File: config.mk
export PLATFORM = ihp-sg13g2
export DESIGN_NAME = r2sdf_butterfly_stage
export DESIGN_NICKNAME = d
export VERILOG_FILES = /design/src/rtl/r2sdf_butterfly_stage.sv
export SDC_FILE = /design/constraint.sdc
export NUM_CORES = 1
export LEC_CHECK = 0
export ABC_AREA = 0
export BUFFER_PORTS_ARGS = -buffer_cell sg13g2_buf_2
export CORE_AREA = 20 20 147 182
export CTS_CLUSTER_DIAMETER = 30
export DETAILED_ROUTE_END_ITERATION = 16
export DIE_AREA = 0 0 167 202
export GPL_ROUTABILITY_DRIVEN = 1
export GPL_TIMING_DRIVEN = 0
export PLACE_DENSITY = 0.75
export SLEW_MARGIN = 20
export SYNTH_ARGS = -nofsm -noshare
export SYNTH_HDL_FRONTEND = slang
export SYNTH_SLANG_ARGS = --single-unit
File: constraint.sdc
create_clock -name clk -period 1.78 [get_ports clk]
set_clock_uncertainty 0.1 [all_clocks]
set_input_delay 0.178 -clock clk [delete_from_list [all_inputs] [get_ports clk]]
set_output_delay 0.178 -clock clk [all_outputs]
set_load 0.005 [all_outputs]
File: src/rtl/r2sdf_butterfly_stage.sv
// One R2SDF stage: drives the external DELAY-deep feedback register, emits scaled sums then differences.
// Output is registered with 1 cycle latency; there is no backpressure and every accepted block is consumed in full.
module r2sdf_butterfly_stage #(
    parameter int DELAY = 2,
    parameter int WIDTH = 17,
    parameter int CNT_W = 2
) (
    input  logic                    clk,
    input  logic                    rst,
    input  logic                    in_valid,
    input  logic signed [WIDTH-1:0] in_r,
    input  logic signed [WIDTH-1:0] in_i,
    input  logic signed [WIDTH-1:0] sr_r,
    input  logic signed [WIDTH-1:0] sr_i,
    output logic signed [WIDTH-1:0] fb_r,
    output logic signed [WIDTH-1:0] fb_i,
    output logic                    out_valid,
    output logic signed [WIDTH-1:0] out_r,
    output logic signed [WIDTH-1:0] out_i,
    output logic                    out_sof
);

    typedef enum logic [2:0] {
        IDLE  = 3'd0,
        FILL0 = 3'd1,
        BFLY  = 3'd2,
        FILL  = 3'd3,
        DRAIN = 3'd4
    } state_t;

    localparam logic [CNT_W-1:0] CNT_LAST   = CNT_W'(2*DELAY-1);
    localparam logic [CNT_W-1:0] CNT_HALF   = CNT_W'(DELAY);
    localparam logic [CNT_W-1:0] DRAIN_LAST = CNT_W'(DELAY-1);

    state_t                  st_q, st_d, eff_st;
    logic [CNT_W-1:0]        cnt_q, cnt_d, cnt_inc;
    logic                    out_valid_q, out_valid_d;
    logic                    out_sof_q, out_sof_d;
    logic signed [WIDTH-1:0] out_r_q, out_r_d;
    logic signed [WIDTH-1:0] out_i_q, out_i_d;

    // One extra bit of headroom so the halved result can never wrap.
    logic signed [WIDTH:0]   sum_r, sum_i, dif_r, dif_i;

    always_comb begin
        sum_r = {sr_r[WIDTH-1], sr_r} + {in_r[WIDTH-1], in_r};
        sum_i = {sr_i[WIDTH-1], sr_i} + {in_i[WIDTH-1], in_i};
        dif_r = {sr_r[WIDTH-1], sr_r} - {in_r[WIDTH-1], in_r};
        dif_i = {sr_i[WIDTH-1], sr_i} - {in_i[WIDTH-1], in_i};
    end

    always_comb begin
        // in_valid only matters at a block start: leaving IDLE, or cnt==0 after a BFLY.
        eff_st = st_q;
        if (st_q == IDLE && in_valid) begin
            eff_st = FILL0;
        end
        if (st_q == FILL && cnt_q == '0 && !in_valid) begin
            eff_st = DRAIN;
        end

        cnt_inc     = (cnt_q == CNT_LAST) ? '0 : cnt_q + CNT_W'(1);
        st_d        = eff_st;
        cnt_d       = cnt_inc;
        fb_r        = '0;
        fb_i        = '0;
        out_valid_d = 1'b0;
        out_sof_d   = 1'b0;
        out_r_d     = '0;
        out_i_d     = '0;

        unique case (eff_st)
            IDLE: begin
                cnt_d = '0;
            end
            FILL0: begin
                fb_r = in_r;
                fb_i = in_i;
                if (cnt_inc == CNT_HALF) st_d = BFLY;
            end
            FILL: begin
                fb_r        = in_r;
                fb_i        = in_i;
                out_valid_d = 1'b1;
                out_r_d     = sr_r;
                out_i_d     = sr_i;
                if (cnt_inc == CNT_HALF) st_d = BFLY;
            end
            BFLY: begin
                fb_r        = dif_r[WIDTH:1];
                fb_i        = dif_i[WIDTH:1];
                out_valid_d = 1'b1;
                out_sof_d   = (cnt_q == CNT_HALF);
                out_r_d     = sum_r[WIDTH:1];
                out_i_d     = sum_i[WIDTH:1];
                if (cnt_q == CNT_LAST) st_d = FILL;
            end
            DRAIN: begin
                out_valid_d = 1'b1;
                out_r_d     = sr_r;
                out_i_d     = sr_i;
                if (cnt_q == DRAIN_LAST) begin
                    st_d  = IDLE;
                    cnt_d = '0;
                end
            end
            default: begin
                st_d  = IDLE;
                cnt_d = '0;
            end
        endcase
    end

    always_ff @(posedge clk or negedge rst) begin
        if (!rst) begin
            st_q        <= IDLE;
            cnt_q       <= '0;
            out_valid_q <= 1'b0;
            out_sof_q   <= 1'b0;
            out_r_q     <= '0;
            out_i_q     <= '0;
        end else begin
            st_q        <= st_d;
            cnt_q       <= cnt_d;
            out_valid_q <= out_valid_d;
            out_sof_q   <= out_sof_d;
            out_r_q     <= out_r_d;
            out_i_q     <= out_i_d;
        end
    end

    assign out_valid = out_valid_q;
    assign out_sof   = out_sof_q;
    assign out_r     = out_r_q;
    assign out_i     = out_i_q;

endmodule

==> flow_metrics.py, run 1 <==
metrics = {
    "final_layout": {
        "layout.nets": 1056,
        "drive_above_1_share_pct": 21.21,
        "final-instance-count-excl-fill": 990,
        "fillers": 1221,
        "diodes": 0,
        "stdcell_area_um2": 11590,
        "synthToLayoutAreaGrowth_pct": 30.04,
        "final_cell_mix": "buf_1 (123), buf_2 (123), nand2_1 (111)",
    },
    "pwr": {
        "switchingPower_w": 0.001928,
        "p_comb_share_pct": 53.6,
        "pwr-share-clk_pct": 12.5,
        "pwr-share-seq_pct": 34.0,
        "swShare_pct": 35.90,
        "power_leakage_nw": 590.4,
        "vdd_drop_max_v": 0.01144,
        "p_int_w": 0.003442,
        "p_per_area_nw_per_um2": 463.2,
    },
    "clock_network": {
        "root_buffer": "buf_8",
        "htree_levels": 3,
        "clock_path_buffers": 2,
        "path_clk_slew_ns": 0.03,
        "cts_buffers": 9,
        "insertion_delay_ns": 0.18,
        "cts_tree": "done",
        "cts.sink_count": 41,
        "cts_hold_buffers": 0,
    },
    "floorplan": {
        "ios": 141,
        "die-height_um": 202,
        "die-area_um2": 33730,
        "die_w_um": 167,
        "initial_core_util_pct": 44.32,
        "tapCellCount": 0,
        "rows": 42,
        "core-area_um2": 20120,
    },
    "worst_hold_path": {
        "hold_path.class": "input port to register",
    },
    "route": {
        "drcViolationCount": 0,
        "dr.pass1.iters": 5,
        "wl_per_cell_um": 25.24,
        "vias_per_cell": 6.111,
        "metal4WireLength_um": 1622,
        "routedLengthmetal2_um": 13140,
        "wl_um": 24980,
        "wl_metal3_um": 10220,
        "drt_iter0_markers": 399,
        "routed-via-count": 6050,
        "drtAntennaViolNets": 0,
    },
    "worst_setup_path": {
        "start_kind": "input port",
        "critical_path_class": "input port to output port",
        "critical_path.max_stage_delay_ns": 0.18,
        "cp_common_cell": "buf_2",
        "cp_max_fo": 5,
        "crit_chain": "buf_16, nand2b_2, nor2_2, o21ai_1, a221oi_1, buf_2, nand4_1, buf_2, and4_1, nor4_2, buf_2, nor4_2, nor4_2, xnor2_1, o21ai_1, buf_2",
        "worstPathRequired_ns": 1.50,
        "arrival_ns": 2.02,
        "slowest_stage": "nor4_2",
        "end_kind": "output port",
    },
    "synthesis": {
        "synth_area_um2": 8916,
        "syn-num-nets": 834,
        "syn_area_per_cell_um2": 11.69,
        "ys_types": 35,
        "ys_ff_latch": 41,
        "syn-instance-count": 763,
        "yosysSeqAreaShare_pct": 22.53,
        "yosys_warnings": 1,
        "yosys_most_used_dff": "dfrbpq_1",
    },
    "timing": {
        "rsz0062_at_grt": "true",
        "final_max_slew_viol_count": 0,
        "finalWorstPathRequiredPeriod_ns": 2.298,
        "layout_setup_ws_ns": -0.5180,
        "finalHoldViolCount": 0,
        "period_share_pct": 129.1,
        "finalSetupTns_ns": -8.256,
        "drv_fanout": 0,
        "clock.fmax_mhz": 435.2,
        "worst_pin_slew_ns": 0.2893,
        "whs_ns": 0.06568,
        "setup_viol_count_final": 35,
        "slew_headroom_pct": 88.46,
    },
    "global_routing": {
        "grt_antenna_before_repair": 0,
        "grt_pass1_vias": 5667,
        "grt_overflow_total": 0,
        "grt_max_degree": 9,
        "grtUsageTotal_pct": 9.495,
        "grt_pass1_wl_um": 37240,
    },
    "place": {
        "hpwl_um": 19070,
        "dp.cells": 901,
        "place_congestion": 0.5598,
        "port_buffers": 102,
        "dp_slack_ns": -0.7509,
        "postPlaceCellArea_um2": 10210,
    },
    "flow_run": {
        "cap_violations": 0,
    },
    "run_status": {
        "violations": "setup timing",
        "status": "finished, violations left",
    },
}
==> logic make-up (layout without fill, tap and decap cells) <==
| group | count (synthesis) | after routing | synth area share (%) |
|---|---|---|---|
| AO/OA/AOI/OAI | 191 | 191 | 21.30 |
| XOR/XNOR | 78 | 78 | 12.70 |
| buffers and inverters | 104 | 331 | 9.056 |
| flip-flops | 41 | 41 | 22.53 |
| multiplexers | 3 | 3 | 0.6105 |
| AND/OR/NAND/NOR | 346 | 346 | 33.80 |
==> Yosys cell counts, drive strengths merged, types with 7 or more instances <==
master,count,share of area [%]
a21o,17,2.4
a21oi,40,4.1
a221oi,15,2.4
a22oi,10,1.2
and2,8,0.81
buf,64,6.6
dfrbpq,41,23
inv,40,2.4
nand2,118,9.6
nand2b,25,2.6
nand3,22,2.2
nand4,13,1.6
nor2,62,5.1
nor2b,30,3.1
nor3,17,1.8
nor4,14,2.1
o21ai,109,11
or2,13,1.3
or3,7,1.0
xnor2,46,7.5
xor2,32,5.2
==> final cells by class <==
cell class	count	area, um^2	area share [%]
inverters	40	221.4	1.909
repair buffers	215	2085	17.98
clock inverters	7	38.10	0.3286
plain buffers	60	727.6	6.275
clock buffers	9	212.3	1.831
multi-input cells	618	6300	54.34
flip-flops and latches	41	2010	17.34
==> power groups by stage <==
| stage | Sequential (W) | Combinational [W] | Clock (W) |
|---|---|---|---|
| final | 0.00182 | 0.00288 | 0.000670 |
| after global routing | 0.00185 | 0.00319 | 0.000719 |
| after CTS | 0.00181 | 0.00279 | 0.000678 |
| after detailed placement | 0.00181 | 0.00261 | 0 |
| after global placement | 0.00181 | 0.00245 | 0 |
| after floorplan | 0.00181 | 0.00139 | 0 |
==> routing by layer <==
layer	GRT usage, %	vias up	part of all wire (%)
Metal5	0	-	0
Metal2	25.02	2741	53
Metal1	-	3054	-
Metal3	13.93	255	41
Metal4	0.3428	0	6.5
==> critical path, delay by kind of cell <==
family	cells	cell delay, ns
and+or+nand+nor	7	0.78
buffers and inverters	5	0.54
AOI/OAI and AO/OA	3	0.40
xor gates and xnor gates	1	0.11
==> what timing repair did <==
item                       CTS  global route
resized for setup           55            46
pin swaps                   55            66
setup buffers               52            35
setup endpoints to repair   62            54
==> flip-flops by register name, indices dropped and copies added, names as in the netlist <==
signal	count
cnt_q	2
out_i	17
out_r	17
out_sof	1
out_valid	1
st_q	3
==> worst paths after layout <==
kind,start,endpoint,slack [ns],cells past startpoint
max in group asynchronous,rst,out_r[12]$_DFF_PN0_,0.86,3
worst max-delay path,sr_i[0],fb_i[15],-0.52,16
worst min-delay path,sr_i[3],out_i[3]$_DFF_PN0_,0.07,3
worst max register to register,st_q[0]$_DFF_PN0_,out_r[1]$_DFF_PN0_,0.14,9
worst min register to register,cnt_q[1]$_DFF_PN0_,st_q[2]$_DFF_PN0_,0.24,2
min in group asynchronous,rst,out_r[16]$_DFF_PN0_,0.11,1
==> metrics by stage <==
stage	util, %	total power (W)
floorplan	-	0.003200
global placement	49.43	0.004264
detailed placement	50.73	0.004417
CTS	55.36	0.005271
global route	57.63	0.005756
finish	57.63	0.005371
Note: power is estimated with default switching activity, not from simulation.
==> run 2, diff against run 1 <==
--- a/config.mk
+++ b/config.mk
@@ -7,13 +7,13 @@
 export LEC_CHECK = 0
 export ABC_AREA = 0
 export BUFFER_PORTS_ARGS = -buffer_cell sg13g2_buf_2
-export CORE_AREA = 20 20 147 182
+export CORE_AREA = 24 24 159 195
 export CTS_CLUSTER_DIAMETER = 30
 export DETAILED_ROUTE_END_ITERATION = 16
-export DIE_AREA = 0 0 167 202
+export DIE_AREA = 0 0 183 219
 export GPL_ROUTABILITY_DRIVEN = 1
 export GPL_TIMING_DRIVEN = 0
-export PLACE_DENSITY = 0.75
+export PLACE_DENSITY = 0.68
 export SLEW_MARGIN = 20
 export SYNTH_ARGS = -nofsm -noshare
 export SYNTH_HDL_FRONTEND = slang
==> run 2 against run 1 <==
- the flow still finishes with violations (setup timing)
- count of clock-buffer cells in the layout unchanged
- via count increased by 3.0%
- sequential power about the same
- cell area increased by 2.8%
==> flow_metrics.py, run 2 (same netlist as run 1, synthesis figures left out) <==
metrics = {
    "floorplan": {
        "ios": 141,
        "tapCellCount": 0,
        "die_w_um": 183,
        "initial_core_util_pct": 39.74,
        "core-area_um2": 22430,
        "die-area_um2": 40080,
        "die-height_um": 219,
        "rows": 44,
    },
    "route": {
        "wl_metal3_um": 10720,
        "metal4WireLength_um": 1768,
        "highest-signal-layer": "Metal5",
        "drt_iter0_markers": 441,
        "routedLengthmetal2_um": 14830,
        "vias_per_cell": 6.129,
        "wl_um": 27320,
        "drtAntennaViolNets": 0,
        "drcViolationCount": 0,
        "dr.pass1.iters": 4,
        "wl_per_cell_um": 26.86,
        "routed-via-count": 6233,
    },
    "timing": {
        "clock.fmax_mhz": 437.0,
        "finalWorstPathRequiredPeriod_ns": 2.289,
        "worst_pin_slew_ns": 0.2751,
        "setup_viol_count_final": 32,
        "drv_fanout": 0,
        "whs_ns": 0.06924,
        "rsz0062_at_grt": "true",
        "slew_headroom_pct": 89.03,
        "finalHoldViolCount": 0,
        "final_max_slew_viol_count": 0,
        "period_share_pct": 128.6,
        "layout_setup_ws_ns": -0.5086,
    },
    "final_layout": {
        "synthToLayoutAreaGrowth_pct": 33.68,
        "drive_above_1_share_pct": 21.83,
        "fillers": 1365,
        "diodes": 0,
        "multi_input_area_um2": 6352,
        "layout.nets": 1083,
        "layout_commonest_cell": "buf_1",
        "final-instance-count-excl-fill": 1017,
        "seq_area_um2": 2010,
        "final_cell_mix": "buf_1 (147), buf_2 (121), nand2_1 (109), o21ai_1 (109), nor2_1 (56)",
    },
    "global_routing": {
        "grt_pass1_vias": 5757,
        "grt_overflow_total": 0,
        "grt_pass1_wl_um": 39680,
        "grt_max_degree": 9,
        "grtUsageTotal_pct": 8.644,
        "grt_antenna_before_repair": 0,
    },
    "run_status": {
        "status": "finished, violations left",
        "violations": "setup timing",
    },
    "pwr": {
        "switchingPower_w": 0.002005,
        "power_leakage_nw": 723.7,
        "pwr-share-seq_pct": 33.1,
        "p_per_area_nw_per_um2": 463.4,
        "vdd_drop_max_v": 0.006659,
        "p_comb_share_pct": 55.0,
        "swShare_pct": 36.31,
        "p_int_w": 0.003517,
        "pwr-share-clk_pct": 11.8,
    },
    "worst_setup_path": {
        "end_kind": "output port",
        "ff2ff_setup_slack_ns": 0.21,
        "cp_max_fo": 3,
        "critical_path_class": "input port to output port",
        "start_kind": "input port",
        "worstPathRequired_ns": 1.50,
        "arrival_ns": 2.01,
    },
    "worst_hold_path": {
        "hold_path.class": "input port to register",
    },
    "place": {
        "dp_slack_ns": -0.7064,
        "port_buffers": 102,
        "place_congestion": 0.5596,
        "dp.cells": 902,
        "hpwl_um": 20520,
    },
    "clock_network": {
        "cts_tree": "done",
        "path_clk_slew_ns": 0.03,
        "clock_path_buffers": 2,
        "cts.sink_count": 41,
        "insertion_delay_ns": 0.18,
        "htree_levels": 3,
        "cts_buffers": 9,
        "root_buffer": "buf_8",
    },
    "flow_run": {
        "cap_violations": 0,
    },
}
==> run 2: changes by cell type in the layout (fill, tap and decap cells not counted), sizes merged <==
cell  previous run  this run
buf            284       311
==> run 2: routing by layer <==
layer,track usage [%],vias to the layer above
Metal3,12.19,270
Metal1,-,3113
Metal4,0.7675,2
Metal2,22.91,2848
Metal5,0,-
==> run 2: critical path: stages <==
cell and delay (ns):
buf_16 0.06, nand2b_2 0.13, nor2_2 0.09, o21ai_1 0.12, a221oi_1 0.15, buf_2 0.12
nand4_1 0.11, buf_2 0.11, and4_1 0.10, nor4_2 0.16, buf_2 0.13, nor4_2 0.04
nor4_2 0.19, xnor2_1 0.13, o21ai_1 0.10, buf_2 0.10
==> run 2: stage by stage <==
stage                     setup TNS [ns]  util, %  total power [W]  area [um^2]
after floorplan                  -0.4719        -         0.003200         9019
after global placement            -11.08    44.33         0.004321         9945
after detailed placement          -15.40    45.53         0.004480        10210
after CTS                         -5.863    51.65         0.005434        11590
after global routing              -10.84    53.13         0.005922        11920
final                             -6.904    53.13         0.005523        11920
==> run 2: power by group through the flow <==
stage	registers, W	clock network (W)	logic (W)
2_1_floorplan	0.00181	0	0.00139
3_3_place_gp	0.00181	0	0.00251
3_5_place_dp	0.00181	0	0.00267
4_1_cts	0.00180	0.000668	0.00297
5_1_grt	0.00185	0.000707	0.00336
6_report	0.00183	0.000654	0.00304
==> run 2: repair_timing <==
item,4_1_cts,5_1_grt
pin swaps,66,64
hold buffers,0,0
setup endpoints to repair,48,64
setup buffers,92,33
gates cloned,0,0
resized for setup,74,50
==> run 2: path summary, 6_finish.rpt <==
path / startpoint / end / cells past startpoint
max in group asynchronous: rst / cnt_q[1]$_DFF_PN0_ / 4
min reg2reg: cnt_q[1]$_DFF_PN0_ / st_q[2]$_DFF_PN0_ / 2
max reg2reg: st_q[0]$_DFF_PN0_ / out_r[14]$_DFF_PN0_ / 8
max: sr_i[0] / fb_i[15] / 16
min in group asynchronous: rst / out_i[15]$_DFF_PN0_ / 2
min: sr_r[8] / out_r[8]$_DFF_PN0_ / 3
==> run 2: area by class of cell <==
cell class | count | area share [%]
repair buffers | 243 | 19.94
plain buffers | 59 | 5.937
multi-input cells | 618 | 53.30
clock buffers | 9 | 1.781
clock inverters | 7 | 0.3197
inverters | 40 | 1.857
flip-flops and latches | 41 | 16.87
==> run 3, diff against run 2 <==
--- a/config.mk
+++ b/config.mk
@@ -13,7 +13,8 @@
 export DIE_AREA = 0 0 183 219
 export GPL_ROUTABILITY_DRIVEN = 1
 export GPL_TIMING_DRIVEN = 0
-export PLACE_DENSITY = 0.68
+export PLACE_DENSITY_LB_ADDON = 0.12
+export RECOVER_POWER = 100
 export SLEW_MARGIN = 20
 export SYNTH_ARGS = -nofsm -noshare
 export SYNTH_HDL_FRONTEND = slang
==> run 3 against run 2 <==
- the flow still finishes with violations (setup timing)
- non-clock buffer count is 5 lower
- sequential share of layout area increased by 0.39 points
- combinational power decreased by 3%
- count of clock-buffer cells in the layout stayed put
- cell area fell by 2.3%
- first-iteration DRC count down 14%
- power down 1.1%
- via count shrank 1.2%
- register-to-register slack lost 0.12 ns
==> flow_metrics.py, run 3 (same netlist as run 1, synthesis figures left out) <==
metrics = {
    "run_status": {
        "status": "finished, violations left",
        "violations": "setup timing",
    },
    "global_routing": {
        "grtUsageTotal_pct": 8.791,
        "grt_max_degree": 9,
        "grt_pass1_vias": 5711,
        "grt_pass1_wl_um": 39810,
        "grt_antenna_before_repair": 0,
        "grt_overflow_total": 0,
    },
    "timing": {
        "slew_headroom_pct": 87.87,
        "layout_setup_ws_ns": -0.5450,
        "finalHoldViolCount": 0,
        "rsz0062_at_grt": "true",
        "final_max_slew_viol_count": 0,
        "drv_fanout": 0,
        "finalWorstPathRequiredPeriod_ns": 2.325,
        "worst_pin_slew_ns": 0.3042,
        "period_share_pct": 130.6,
        "finalSetupTns_ns": -8.921,
        "clock.fmax_mhz": 430.1,
        "setup_viol_count_final": 40,
    },
    "route": {
        "drcViolationCount": 0,
        "dr.pass1.iters": 5,
        "wl_per_cell_um": 26.92,
        "wl_um": 27250,
        "drt_iter0_markers": 379,
        "drtAntennaViolNets": 0,
        "routed-via-count": 6156,
        "vias_per_cell": 6.083,
    },
    "clock_network": {
        "root_buffer": "buf_8",
        "clock_path_buffers": 2,
        "htree_levels": 3,
        "cts.sink_count": 41,
        "insertion_delay_ns": 0.18,
        "cts_tree": "done",
        "cts_buffers": 9,
        "path_clk_slew_ns": 0.03,
    },
    "pwr": {
        "vdd_drop_max_v": 0.01202,
        "power_leakage_nw": 727.5,
        "p_per_area_nw_per_um2": 468.8,
    },
    "final_layout": {
        "diodes": 0,
        "layout_commonest_cell": "buf_1",
        "drive_above_1_share_pct": 17.79,
        "final_core_util_pct": 51.92,
        "final_cell_mix": "buf_1 (178), nand2_1 (111), o21ai_1 (109)",
        "final-instance-count-excl-fill": 1012,
        "synthToLayoutAreaGrowth_pct": 30.65,
        "layout.nets": 1078,
    },
    "worst_setup_path": {
        "crit_chain": "buf_16, nand2b_2, buf_2, nor2_2, o21ai_1, a221oi_1, nand4_1, and4_1, nor4_2, buf_2, nor4_2, nor4_2, xnor2_1, o21ai_1, buf_2",
        "end_kind": "output port",
        "arrival_ns": 2.05,
        "critical_path.top_delay_family": "simple AND/OR/NAND/NOR gates",
        "path_buf_inv": 4,
        "cp_max_fo": 6,
        "start_kind": "input port",
        "critical_path_class": "input port to output port",
        "critical_path.max_stage_delay_ns": 0.23,
        "slowest_stage": "a221oi_1",
        "worstPathRequired_ns": 1.50,
    },
    "floorplan": {
        "rows": 44,
        "initial_core_util_pct": 39.74,
        "ios": 141,
        "die-area_um2": 40080,
        "die-height_um": 219,
        "core-area_um2": 22430,
        "die_w_um": 183,
        "tapCellCount": 0,
    },
    "place": {
        "dp_slack_ns": -0.6106,
        "place_congestion": 0.5460,
        "dp.cells": 901,
        "port_buffers": 102,
        "hpwl_um": 21090,
    },
    "worst_hold_path": {
        "hold_path.class": "input port to register",
    },
    "flow_run": {
        "cap_violations": 0,
    },
}
==> run 3: cell types whose count changed in the layout (fill, tap and decap cells not counted), moves of 2 or more <==
cell     previous run  this run
buf_4              11         8
nor2b_2             7         4
nand2_1           109       111
buf_1             147       178
nand2_2             9         7
nor2b_1            23        26
buf_16             10         6
buf_2             121        91
==> run 3: per-layer routing <==
metal / share of wire (%) / routed length, um / track usage (%)
Metal2: 54 / 14720 / 23.43
Metal3: 40 / 10960 / 12.72
Metal4: 5.7 / 1547 / 0.2336
Metal5: 0.084 / 23 / 0
==> run 3: final timing paths <==
path / slack, ns / depth (start not counted) / from / to
hold / removal: 0.06 / 3 / sr_i[3] / out_i[3]$_DFF_PN0_
setup / recovery: -0.55 / 15 / sr_i[0] / fb_i[15]
max in group asynchronous: 0.51 / 4 / rst / out_i[15]$_DFF_PN0_
min in group asynchronous: 0.38 / 2 / rst / out_i[9]$_DFF_PN0_
hold reg to reg: 0.23 / 2 / cnt_q[1]$_DFF_PN0_ / st_q[2]$_DFF_PN0_
setup reg to reg: 0.09 / 8 / st_q[0]$_DFF_PN0_ / out_r[14]$_DFF_PN0_
==> run 3: report_power, final <==
| part | switching [W] | internal, W | total [W] |
|---|---|---|---|
| clock | 0.000295 | 0.000384 | 0.000680 |
| sequential | 0.0000831 | 0.00173 | 0.00182 |
| combinational | 0.00165 | 0.00131 | 0.00296 |
| total | 0.00203 | 0.00343 | 0.00546 |
==> run 3: worst register-to-register path: cells and delay by family (launching register included) <==
family,cells,stage delay [ns]
flip-flops,1,0.20
buffers and inverters,5,0.81
AND/OR/NAND/NOR,3,0.47
==> run 3: final cells by class <==
type / count / area [um^2]
clock inverters: 7 / 38.10
repair buffers: 238 / 2145
multi-input cells: 618 / 6327
flip-flops and latches: 41 / 2010
clock buffers: 9 / 212.3
plain buffers: 59 / 691.3
fillers: 1409 / 10780
inverters: 40 / 225.0
==> run 3: per-stage QoR <==
stage                     hold WS [ns]  cell area, um^2  power (W)
after global routing           0.04225            11650   0.005881
after global placement          0.2187             9945   0.004327
after CTS                      0.04266            11390   0.005558
after floorplan                 0.1736             9019   0.003200
after detailed placement        0.2254            10210   0.004513
final                          0.06256            11650   0.005461
==> run 3: timing repair <==
| item | CTS | global route |
|---|---|---|
| setup buffers | 86 | 26 |
| gates cloned | 0 | 0 |
| hold buffers | 0 | 0 |
| pin swaps | 59 | 56 |
| setup endpoints to repair | 63 | 63 |
| resized for setup | 65 | 46 |
